## src/rtl/shift_lr_iter.sv

```systemverilog
// Iterative left/right, logical/arithmetic shifter: one binary stage (1,2,4,..) per clock.
// Latency: START accepted at edge k, Z and DONE update at edge k+SHW, DONE low again at k+SHW+1.
// Backpressure: START is ignored while BUSY=1; a new START is accepted in IDLE or in the DONE (FIN) cycle.
//
// Ports:
//   clk    rising-edge clock
//   rst    synchronous, active-high reset; aborts any in-flight request
//   START  request strobe, sampled only when BUSY=0
//   X      operand, captured on an accepted START
//   S      shift amount 0..WIDTH-1, captured on an accepted START
//   LEFT   1 = shift left, 0 = shift right, captured on an accepted START
//   LOG    1 = logical, 0 = arithmetic (right shifts only), captured on an accepted START
//   Z      result, valid from the DONE cycle until the next DONE
//   BUSY   request in progress
//   DONE   one-cycle pulse marking Z valid
module shift_lr_iter #(
  parameter int WIDTH = 32,
  parameter int SHW   = 5
) (
  input  logic             clk,
  input  logic             rst,
  input  logic             START,
  input  logic [WIDTH-1:0] X,
  input  logic [SHW-1:0]   S,
  input  logic             LEFT,
  input  logic             LOG,
  output logic [WIDTH-1:0] Z,
  output logic             BUSY,
  output logic             DONE
);

  // Stage counter only needs to index the SHW bits of the shift amount.
  localparam int            CW   = (SHW > 1) ? $clog2(SHW) : 1;
  localparam logic [CW-1:0] LAST = CW'(SHW - 1);

  typedef enum logic [1:0] {
    IDLE  = 2'd0,
    SHIFT = 2'd1,
    FIN   = 2'd2
  } state_t;

  state_t state, state_nxt;

  logic [WIDTH-1:0] acc;
  logic [WIDTH-1:0] stage_res;
  logic [SHW-1:0]   s_q;
  logic             left_q;
  logic             log_q;
  logic [CW-1:0]    stage;
  logic             accept;
  logic             last_stage;

  // Shift by a fixed power-of-two amount. Arithmetic right replicates the
  // current MSB, so the sign survives across successive stages.
  function automatic logic [WIDTH-1:0] shift_by(
    input logic [WIDTH-1:0] a,
    input int               amt,
    input logic             left,
    input logic             lg
  );
    logic signed [WIDTH-1:0] sa;
    sa = a;
    if (left)
      return a << amt;
    else if (lg)
      return a >> amt;
    else
      return sa >>> amt;
  endfunction

  // Result of the current stage: each stage selects one constant shift, so
  // the datapath is a small mux of fixed wirings rather than a barrel shifter.
  always_comb begin
    stage_res = acc;
    for (int i = 0; i < SHW; i++) begin
      if (stage == CW'(i) && s_q[i])
        stage_res = shift_by(acc, 1 << i, left_q, log_q);
    end
  end

  // Next-state and output decode.
  always_comb begin
    state_nxt  = state;
    accept     = 1'b0;
    last_stage = 1'b0;
    BUSY       = 1'b0;
    DONE       = 1'b0;
    case (state)
      IDLE: begin
        if (START) begin
          accept    = 1'b1;
          state_nxt = SHIFT;
        end
      end
      SHIFT: begin
        BUSY = 1'b1;
        if (stage == LAST) begin
          last_stage = 1'b1;
          state_nxt  = FIN;
        end
      end
      FIN: begin
        DONE = 1'b1;
        // Back-to-back: the DONE cycle also accepts the next request.
        if (START) begin
          accept    = 1'b1;
          state_nxt = SHIFT;
        end else begin
          state_nxt = IDLE;
        end
      end
      default: state_nxt = IDLE;
    endcase
  end

  always_ff @(posedge clk) begin
    if (rst)
      state <= IDLE;
    else
      state <= state_nxt;
  end

  always_ff @(posedge clk) begin
    if (rst) begin
      acc    <= '0;
      s_q    <= '0;
      left_q <= 1'b0;
      log_q  <= 1'b0;
      stage  <= '0;
      Z      <= '0;
    end else if (accept) begin
      acc    <= X;
      s_q    <= S;
      left_q <= LEFT;
      log_q  <= LOG;
      stage  <= '0;
    end else if (state == SHIFT) begin
      acc   <= stage_res;
      stage <= stage + CW'(1);
      // Z is only touched on the completing edge so it holds the previous
      // result throughout the next request.
      if (last_stage)
        Z <= stage_res;
    end
  end

endmodule
```

## config.mk

```make
export PLATFORM = asap7
export DESIGN_NAME = shift_lr_iter
export DESIGN_NICKNAME = d
export VERILOG_FILES = /design/src/rtl/shift_lr_iter.sv
export SDC_FILE = /design/constraint.sdc
export NUM_CORES = 1
export LEC_CHECK = 0
export ABC_CLOCK_PERIOD_IN_PS = 450
export BUFFER_PORTS_ARGS = -buffer_cell BUFx2_ASAP7_75t_R
export CELL_PAD_IN_SITES_DETAIL_PLACEMENT = 1
export CELL_PAD_IN_SITES_GLOBAL_PLACEMENT = 1
export CORE_ASPECT_RATIO = 1.1
export CORE_MARGIN = 1
export CORE_UTILIZATION = 43
export CORNER = WC
export CTS_CLUSTER_DIAMETER = 40
export DETAILED_ROUTE_END_ITERATION = 7
export PLACE_DENSITY_LB_ADDON = 0.1
export SKIP_LAST_GASP = 1
export SYNTH_ARGS = -nofsm -noshare
export SYNTH_HDL_FRONTEND = slang
export SYNTH_SLANG_ARGS = --single-unit
```

## constraint.sdc

```tcl
# times in ps, capacitances in fF
create_clock -name clk -period 450 [get_ports clk]
set_input_delay 90 -clock clk [delete_from_list [all_inputs] [get_ports clk]]
set_output_delay 90 -clock clk [all_outputs]
set_load 0.5 [all_outputs]
```

== Word level (Yosys, flattened, before mapping) ==
Cells that the tools add are included.

* Register bits after elaboration: 76
* Input bits: 42
* Output and inout port bits: 34
* Logic and storage cells: 56

* Add/subtract/negate cells: 1
* Eq/ne operators: 8
* Multiplexer cells: 27
* Bitwise logic cells: 1
* Reductions and logical operators: 12

{| class="wikitable"
|+ Operator list
! kind !! count
|-
| 2-to-1 mux 32 bit || 17
|-
| 2-to-1 mux 1 bit || 7
|-
| == test 3 x 2 -> 1 bit (second input constant) || 2
|-
| case mux 2 bit (3 select lines) || 1
|-
| logical AND 1 bit || 5
|-
| 2-to-1 mux 2 bit || 2
|-
| inequality test 2 bit (second input constant) || 2
|-
| OR reduction 2 bit || 2
|-
| adder 3 x 1 -> 3 bit (second input constant) || 1
|-
| == test 3 x 1 -> 1 bit (second input constant) || 1
|-
| == test 3 bit (second input constant) || 1
|-
| logical NOT 3 bit || 1
|-
| AND reduction 3 bit || 1
|-
| == test 2 x 1 -> 1 bit (second input constant) || 1
|-
| == test 2 bit (second input constant) || 1
|-
| logical NOT 2 bit || 1
|-
| AND reduction 2 bit || 1
|-
| nonzero test 2 bit || 1
|-
| NOT 1 bit || 1
|}

== Logic depth before layout (Yosys ltp) ==
Gate-level depths: netlist of run 1.

* Word-level depth: 9
* Gate-level depth with buffers: 10
* Gate-level depth less buffers: 7

== Worst setup path before layout of run 1 ==
Ideal clock, no wire load.

* Kind: register to register
* Start point: register s_q[0]
* End point: register acc[7]
* Setup time: 29.8 ps
* Data arrival time: 445.4 ps
* Data required time: 420.2 ps
* Slack: -25.1 ps
* Cell stages (with the launch flop): 9
* Buffers on the path: 2
* Period minus slack after synthesis: 475.1 ps
* Cells stage by stage: DFFHQNx1 INVx1 BUFx3 BUFx3 AO31x2 OA211x2 OR4x1 OA211x2 OAI22x1

* Cells in the longest elaborated chain, start to end: 8

{| class="wikitable"
|+ RTL lines
! item !! RTL line !! RTL
|-
| start: declaration || 46 || <nowiki>logic [SHW-1:0] s_q;</nowiki>
|-
| start signal: assignment || 126 || <nowiki>s_q <= '0;</nowiki>
|-
| start signal: assignment || 133 || <nowiki>s_q <= S;</nowiki>
|-
| logical AND 1 bit || 76 || <nowiki>if (stage == CW'(i) && s_q[i])</nowiki>
|-
| 2-to-1 mux 32 bit (5 in series) || 76 ||
|-
| 2-to-1 mux 32 bit || 137 || <nowiki>end else if (state == SHIFT) begin</nowiki>
|-
| 2-to-1 mux 32 bit || 131 || <nowiki>end else if (accept) begin</nowiki>
|-
| end signal: assignment || 138 || <nowiki>acc <= stage_res;</nowiki>
|-
| end: declaration || 44 || <nowiki>logic [WIDTH-1:0] acc;</nowiki>
|}

No other way between the ends. The select of a mux whose other input is x is not followed.
A chain may end at the register's enable or synchronous reset.

== Worst setup path after layout of run 1 ==
* Start point: register stage[0]
* End point: register Z[10]

* Cells in the longest elaborated chain, start to end: 7
* Elaborated cells on any way between the ends: 18
* Those cells by class: 4 x eq/ne; 7 x mux; 7 x reduce/logical

{| class="wikitable"
|+ RTL lines
! item !! RTL line !! RTL
|-
| start: declaration || 49 || <nowiki>logic [CW-1:0] stage;</nowiki>
|-
| start signal: assignment || 139 || <nowiki>stage <= stage + CW'(1);</nowiki>
|-
| logical NOT 3 bit || 76 ||
|-
| logical AND 1 bit || 76 ||
|-
| 2-to-1 mux 32 bit (5 in series) || 76 ||
|-
| end signal: assignment || 143 || <nowiki>Z <= stage_res;</nowiki>
|-
| end: declaration || 27 || <nowiki>output logic [WIDTH-1:0] Z,</nowiki>
|}

Parallel ways exist; a longest one is shown, timed or not.

==> metrics, run 1 <==
outcome=finished with violations; failing checks=negative setup slack; Max-Slew Margin vs Limit=0.406; M2 Use GR=0.330; CP required=550 ps; Max-Cap Viols=0; initial core utilization=0.440; CP startpoint kind=flip-flop; DR iter-0 viols=210; drt drc=0; Core ar.=227 sq um; busiest grt layer=M2; clock transition at the registers of the reported paths=42 ps; area grow syn2layout=20.4%; critical path arrival=591 ps; Crit Path Max Fanout=12; Post-DRT Antenna Nets=0; filler instances=1673; Max Clk Rate=2040 MHz; Worst-Margin Slew=190 ps; Syn. warnings=1; Synth Flop Type=DFFHQNx1; post-route clock period utilization=1.09; Yosys reg bits=76; clk buf depth=2; Clock Latency Late Sink=103 ps; routed vias=9565; Setup Crit Path Kind=flip-flop to flip-flop; WL final=3640 um; GRT M4 Usage=0.0458; Clock Tree Root=BUFx4; total CTS buffers=9; post-route cell area=120 sq um; H-Tree Depth=3; detailed-route wire length per cell=3.25 um; Syn Area/Cell=0.117 sq um; CTS tree=built; die area=297 sq um; Syn Inst Count=855; vias in the first global route=8579; register area=22.2 sq um; Placed Area=112 sq um; GR M3 Demand/Resource=0.291; fin crit period=491 ps; Critical Path Sink Type=flip-flop; height of the die=18.0 um; vias per cell=8.53; M4 Wirelength=436 um; fin nets=1042; Final setup viols=57; Worst Skew=8.65 ps; Hold Crit Class=input pin to flip-flop; n_diodes=0; Die Wd=16.5 um; GRT Residual Overflow=0; PwrDens=4180 mW/mm^2; multi-input logic area=66.3 sq um; routability congestion estimate=0.648; P_leak=1770 nW; Routed M3 length=1760 um; Synth area leaders=DFFHQNx1, AO21x1, OA21x2; io pins=76; most frequent cell after synthesis=AO21x1; GRT Total Usage=0.144; M2 Wirelength=1300 um; sequential area share after synthesis=0.222; area leader, netlist=DFFHQNx1; final hold slack=15.7 ps; Fin. Hold Viols=0; VDD IR max=1450 uV; first-pass GRT wire length=5190 um; I/O Buffers=75; largest net degree at the start of global routing=50; Post-Syn Area=99.7 sq um; detailed-router iteration count before antenna repair=5; top cells by count, synth=AO21x1, BUFx2, OA21x2; RSZ-0062 raised after global routing=yes; async set-reset flop share out of synthesis=0; final setup margin=-40.6 ps; # clock sinks=76; Core Rows=58; Synth top area share=0.222; Mapped Nets=897; dpl hpwl=2660 um; final max-slew violation count=0; share of layout cells above drive strength 1=0.516; post-synthesis cell type count=39
## per-stage QoR
| stage | setup slack, ps | cells | total power [W] | setup TNS, ps | utilization |
|---|---|---|---|---|---|
| detailed placement | -30.2 | 1079 | 0.000362 | -750 | 0.496 |
| floorplan | -2.60 | 855 | 0.000318 | -12.3 | - |
| global placement | -23.2 | 1079 | 0.000361 | -487 | 0.496 |
| finish | -40.6 | 1121 | 0.000502 | -1139 | 0.529 |
| global route | -38.1 | 1121 | 0.000512 | -1298 | 0.529 |
| CTS | -25.2 | 1106 | 0.000495 | -514 | 0.519 |
## worst max-delay path, stage by stage, from the launching register on
cell and delay (ps):
DFFHQNx2 114, BUFx6f 39, OR3x1 63, BUFx3 56, OA211x2 65, OA21x2 38
OR3x1 59, OA211x2 55
## cell type report
type,count,area share
Clock buffer,11,0.0130
Clock inverter,5,0.00826
Inverter,72,0.0277
Multi-Input combinational cell,597,0.552
Sequential cell,76,0.185
Tap cell,116,0.0282
Timing Repair Buffer,244,0.185
## worst paths after layout
check | from | endpoint | slack [ps] | cells past startpoint
worst min-delay path | X[1] | acc[1]$_SDFFE_PP0P_ | 16 | 3
worst max-delay path | stage[0]$_SDFFE_PP0P_ | Z[10]$_SDFFE_PP0P_ | -41 | 7
worst max register to register | stage[0]$_SDFFE_PP0P_ | Z[10]$_SDFFE_PP0P_ | -41 | 7
worst min register to register | Z[6]$_SDFFE_PP0P_ | Z[6]$_SDFFE_PP0P_ | 86 | 1
## sequential cells by signal, summed over array words and instances (netlist names)
register	cells
state	2
left_q	1
log_q	1
Z	32
s_q	5
acc	32
stage	3
## metal layers
metal | vias to the layer above | share of wire
M1 | 3395 | -
M2 | 5235 | 0.36
M3 | 817 | 0.48
M4 | 118 | 0.12
M5 | 0 | 0.038
M6 | 0 | 0
M7 | - | 0
## logic make-up (layout without fill, tap and decap cells)
family,after synthesis,in the layout,share of synthesized area
and+or+nand+nor,188,188,0.172
AOI/OAI and AO/OA,408,408,0.484
buffers and inverters,182,332,0.120
xor gates and xnor gates,1,1,0.00161
DFF,76,76,0.222
## cells in the final DEF (no fill, tap or decap), drive strengths merged, types with 3 or more instances in the layout
cell / count
AO221: 12
OR3: 45
NAND2: 27
AND2: 55
AOI22: 13
OA222: 4
OR4: 13
AO211: 3
AOI21: 34
AND4: 7
OAI22: 16
OA22: 3
INV: 75
DFFHQN: 76
AO31: 17
OAI21: 6
AO32: 12
AND3: 9
OR5: 3
AOI211: 9
NOR2: 10
AOI221: 8
OA211: 61
BUF: 255
AO21: 121
OA31: 3
OA21: 84
OR2: 16
## where the power goes
group / internal [W] / total, W / switching, W
sequential: 0.000167 / 0.000178 / 0.0000108
clock: 0.0000597 / 0.000130 / 0.0000700
combinational: 0.0000979 / 0.000194 / 0.0000949
## timing repair
action                     CTS  global route
hold buffers                 0             0
setup endpoints to repair   62            64
hold endpoints to repair     0             0
pin swaps                   12            50
resized for setup           33            33
gates cloned                 4             5
setup buffers                7            10
(Power assumes the default switching activity.)
==> run 2: changes to the inputs <==
- GPL_TIMING_DRIVEN: not set -> 0
==> run 2 against run 1 <==
Effect of this change:
- the run still ends with negative setup slack unresolved
- register-to-register slack worse by 3 ps
- first-iteration DRC count up 31%
- sequential share of layout area up 0.16 points
- worst setup slack worse by 2.8 ps
- non-clock buffer count down 12
- count of clock-buffer cells in the layout up 1
- combinational power down 3%
- clock skew up 0.94 ps
- total power down 1.3%
- critical path type unchanged
- critical endpoint is now acc[5]$_SDFFE_PP0P_
- largest cell class unchanged
==> metrics, run 2 (synthesized netlist as in run 1, its figures left out) <==
initial core utilization=0.440; area grow syn2layout=19.1%; most frequent cells in the layout=BUFx2, AO21x1, OA21x2; Cells after DPL=1045; Max Clk Rate=2030 MHz; dpl hpwl=2830 um; total CTS buffers=9; height of the die=18.0 um; Worst Skew=9.59 ps; Die Wd=16.5 um; VDD IR max=1410 uV; Worst-Margin Slew=165 ps; failing checks=negative setup slack; GRT Total Usage=0.151; DR iter-0 viols=275; P_leak=1770 nW; filler instances=1624; die area=297 sq um; CTS tree=built; M4 Wirelength=519 um; Final setup viols=61; Core Rows=58; io pins=76; final max-slew violation count=0; detailed-route wire length per cell=3.46 um; Critical Path Sink Type=flip-flop; M2 Wirelength=1290 um; drt drc=0; CTS Hold Buffers Added=0; Routed M3 length=1820 um; detailed-router iteration count before antenna repair=4; clk buf depth=2; fin nets=1030; multi-input logic area=65.9 sq um; H-Tree Depth=3; Largest regs=Z: 32 flops, acc: 32 flops, s_q: 5 flops; final hold slack=18.8 ps; Crit Path Max Fanout=5; share of layout cells above drive strength 1=0.513; Non-Filler Instances=1108; routability congestion estimate=0.680; Clock Tree Root=BUFx4; Final Core Density=0.524; Fin. Hold Viols=0; I/O Buffers=74; RSZ-0062 raised after global routing=yes; n_diodes=0; CP startpoint kind=flip-flop; register area=22.2 sq um; CP required=523 ps; fin crit period=493 ps; Max-Cap Viols=0; outcome=finished with violations; total chip power=0.000495 W; # clock sinks=76; largest net degree at the start of global routing=14; Setup Crit Path Kind=flip-flop to flip-flop; critical path arrival=566 ps; R2R setup slack=-43 ps; Hold Crit Class=input pin to flip-flop; Core ar.=227 sq um; GRT Residual Overflow=0; commonest non-fill, non-tap cell in the layout=BUFx2; final setup margin=-43.5 ps; routed vias=9744; vias per cell=8.79; post-route clock period utilization=1.10; first-pass GRT wire length=5370 um; Max-Slew Margin vs Limit=0.486; clock transition at the registers of the reported paths=43 ps; Post-DRT Antenna Nets=0; PwrDens=4170 mW/mm^2; WL final=3830 um; vias in the first global route=8615; Clock Latency Late Sink=101 ps
## run 2: timing repair
item | 4_1_cts | 5_1_grt
endpoints found under the setup margin | 65 | 64
setup buffers | 30 | 18
cloned | 4 | 6
gates resized for setup | 90 | 33
pin swaps | 38 | 36
## run 2: final timing paths
check	startpoint	to	cells after the start
hold / removal	X[17]	acc[17]$_SDFFE_PP0P_	3
hold reg to reg	Z[6]$_SDFFE_PP0P_	Z[6]$_SDFFE_PP0P_	1
setup reg to reg	stage[1]$_SDFFE_PP0P_	acc[5]$_SDFFE_PP0P_	8
setup / recovery	stage[1]$_SDFFE_PP0P_	acc[5]$_SDFFE_PP0P_	8
## run 2: area by class of cell
cell class / count / area share
clock inverter: 3 / 0.00246
multi-input combinational: 597 / 0.555
buffer: 100 / 0.0916
inverter: 72 / 0.0274
timing repair buffer: 132 / 0.0938
clock buffer: 12 / 0.0149
tap: 116 / 0.0285
sequential: 76 / 0.187
## run 2: through the flow
step	cell area, sq um	setup WS [ps]	TNS [ps]
after floorplan	100	-2.60	-12.3
after global placement	109	-56.9	-2335
after detailed placement	109	-62.1	-2711
after CTS	116	-38.7	-1067
after global routing	119	-50.8	-1927
final	119	-43.5	-1488
## run 2: worst max-delay path: stages (launching register included)
cell and delay, ps:
DFFHQNx1 93, BUFx6f 36, NAND2x2 18, OR3x2 71, BUFx6f 40, OA211x2 58, OR4x1 60, OA211x2 63
OAI22x1 24
## run 2: per-layer routing
metal | up-vias | track usage | share of wire
M4 | 153 | 0.0471 | 0.14
M5 | 14 | 0.0551 | 0.047
M7 | - | 0.00211 | 0.0037
M1 | 3370 | - | -
M6 | 8 | 0.00129 | 0.0016
M3 | 922 | 0.299 | 0.48
M2 | 5277 | 0.334 | 0.34
## run 2: report_power, final
group | switching, W | total (W) | internal, W
clock network | 0.0000635 | 0.000127 | 0.0000634
registers | 0.0000122 | 0.000179 | 0.000167
logic | 0.0000954 | 0.000189 | 0.0000923
total | 0.000171 | 0.000495 | 0.000322
==> run 3: changes to the inputs <==
- BUFFER_PORTS_ARGS: -buffer_cell BUFx2_ASAP7_75t_R -> not set
- CORE_UTILIZATION: 43 -> 45
- DONT_BUFFER_PORTS: not set -> 1
==> run 3 against run 2 <==
Effect of this change:
- the run still ends with negative setup slack unresolved
- total power up 0.86%
- sequential power about the same
- first-iteration DRC count up 2.2%
- via count down 1.9%
- wire length down 1.7%
- clock skew down 1.7 ps
- hold slack worse by 3.2 ps
- core utilization down 1.1 points
- design area down 5.9%
- largest power group is now sequential cells
==> metrics, run 3 (synthesized netlist as in run 1, its figures left out) <==
final max-slew violation count=0; commonest non-fill, non-tap cell in the layout=AO21x1; share of layout cells above drive strength 1=0.467; fin crit period=500 ps; clock transition at the registers of the reported paths=44 ps; first-pass GRT wire length=5340 um; Largest regs=Z: 32 flops, acc: 32 flops, s_q: 5 flops; Max-Slew Margin vs Limit=0.486; CP startpoint kind=flip-flop; Placed Area=103 sq um; dpl hpwl=2800 um; Final setup viols=58; P_leak=1600 nW; PwrDens=4470 mW/mm^2; area grow syn2layout=12.1%; Max Clk Rate=2000 MHz; critical path arrival=578 ps; RSZ-0062 raised after global routing=yes; WL final=3770 um; H-Tree Depth=3; DR iter-0 viols=281; filler instances=1561; detailed-router iteration count before antenna repair=4; most frequent cells in the layout=AO21x1, OA21x2, BUFx2; post-route cell area=112 sq um; Worst-Margin Slew=165 ps; outcome=finished with violations; n_diodes=0; vias in the first global route=8429; io pins=76; Hold Crit Class=input pin to flip-flop; Die Wd=16.2 um; Worst Skew=7.87 ps; clk buf depth=2; Fin. Hold Viols=0; # clock sinks=76; Core Rows=57; fin nets=947; Final Core Density=0.513; CTS tree=built; VDD IR max=1410 uV; failing checks=negative setup slack; Clock Tree Root=BUFx4; Clock Latency Late Sink=99 ps; total CTS buffers=9; CP required=528 ps; routed vias=9557; final setup margin=-50.1 ps; Crit Path Max Fanout=10; detailed-route wire length per cell=3.68 um; height of the die=17.6 um; post-route clock period utilization=1.11; largest net degree at the start of global routing=14; Cell Chain, Critical Path=BUFx4f, OR4x1, BUFx6f, BUFx3, OR3x1, AND2x2, AOI211x1, AO21x1; Post-DRT Antenna Nets=0; Setup Crit Path Kind=flip-flop to flip-flop; critical path's slowest cell=DFFHQNx1; Critical Path Sink Type=flip-flop; Max-Cap Viols=0; I/O Buffers=0; Core ar.=218 sq um; GRT Total Usage=0.156; GRT Residual Overflow=0; register area=22.2 sq um; multi-input logic area=65.7 sq um; slowest stage delay, CP=105 ps; vias per cell=9.33; routability congestion estimate=0.690; initial core utilization=0.458; drt drc=0; die area=285 sq um
==> run 3: worst max-delay path: cells and delay by family (launching register included) <==
kind / cells / cell delay [ps]
flip-flops: 1 / 105
buffers and inverters: 3 / 133
AND/OR/NAND/NOR: 3 / 167
AO/OA/AOI/OAI: 2 / 70
==> run 3: report_power, final <==
part           switching, W  leakage (nW)  internal [W]
sequential        0.0000121           200      0.000166
clock             0.0000659          44.7     0.0000762
combinational     0.0000924          1360     0.0000848
total              0.000170          1600      0.000327
==> run 3: per-layer routing <==
| metal | share of wire | routed length, um | track usage |
|---|---|---|---|
| M6 | 0 | 0 | 0 |
| M5 | 0.044 | 164 | 0.0470 |
| M3 | 0.48 | 1800 | 0.319 |
| M7 | 0 | 0 | 0 |
| M2 | 0.34 | 1270 | 0.340 |
| M4 | 0.14 | 537 | 0.0557 |
==> run 3: cell type report <==
| class | instances | share of cell area |
|---|---|---|
| clock buffer | 14 | 0.0192 |
| multi-input combinational | 597 | 0.588 |
| clock inverter | 2 | 0.00196 |
| buffer | 100 | 0.0927 |
| sequential | 76 | 0.198 |
| tap | 114 | 0.0297 |
| inverter | 72 | 0.0291 |
| timing repair buffer | 49 | 0.0410 |
==> run 3: worst paths after layout <==
check	end	start	slack (ps)	cells after the start
hold reg to reg	Z[6]$_SDFFE_PP0P_	Z[6]$_SDFFE_PP0P_	88	1
setup / recovery	acc[21]$_SDFFE_PP0P_	stage[0]$_SDFFE_PP0P_	-50	8
setup reg to reg	acc[21]$_SDFFE_PP0P_	stage[0]$_SDFFE_PP0P_	-50	8
hold / removal	acc[14]$_SDFFE_PP0P_	X[14]	16	3
==> run 3: what timing repair did <==
action | 4_1_cts | 5_1_grt
gates resized for setup | 78 | 25
gates cloned | 3 | 0
hold buffers | 10 | 0
endpoints found under the setup margin | 64 | 63
pin swaps | 26 | 26
setup buffers | 29 | 7
hold endpoints to repair | 10 | 0
==> run 3: stage by stage <==
stage          setup WS, ps  std cells  hold WS (ps)  setup TNS (ps)  power, W
3_5_place_dp          -56.9        969          87.9           -2432  0.000349
4_1_cts               -37.3       1021          14.2           -1039  0.000492
5_1_grt               -49.7       1024          11.3           -1792  0.000507
6_report              -50.1       1024          15.5           -1271  0.000499
3_3_place_gp          -54.7        969          86.1           -2265  0.000347
2_1_floorplan         -2.60        855          82.5           -12.3  0.000318
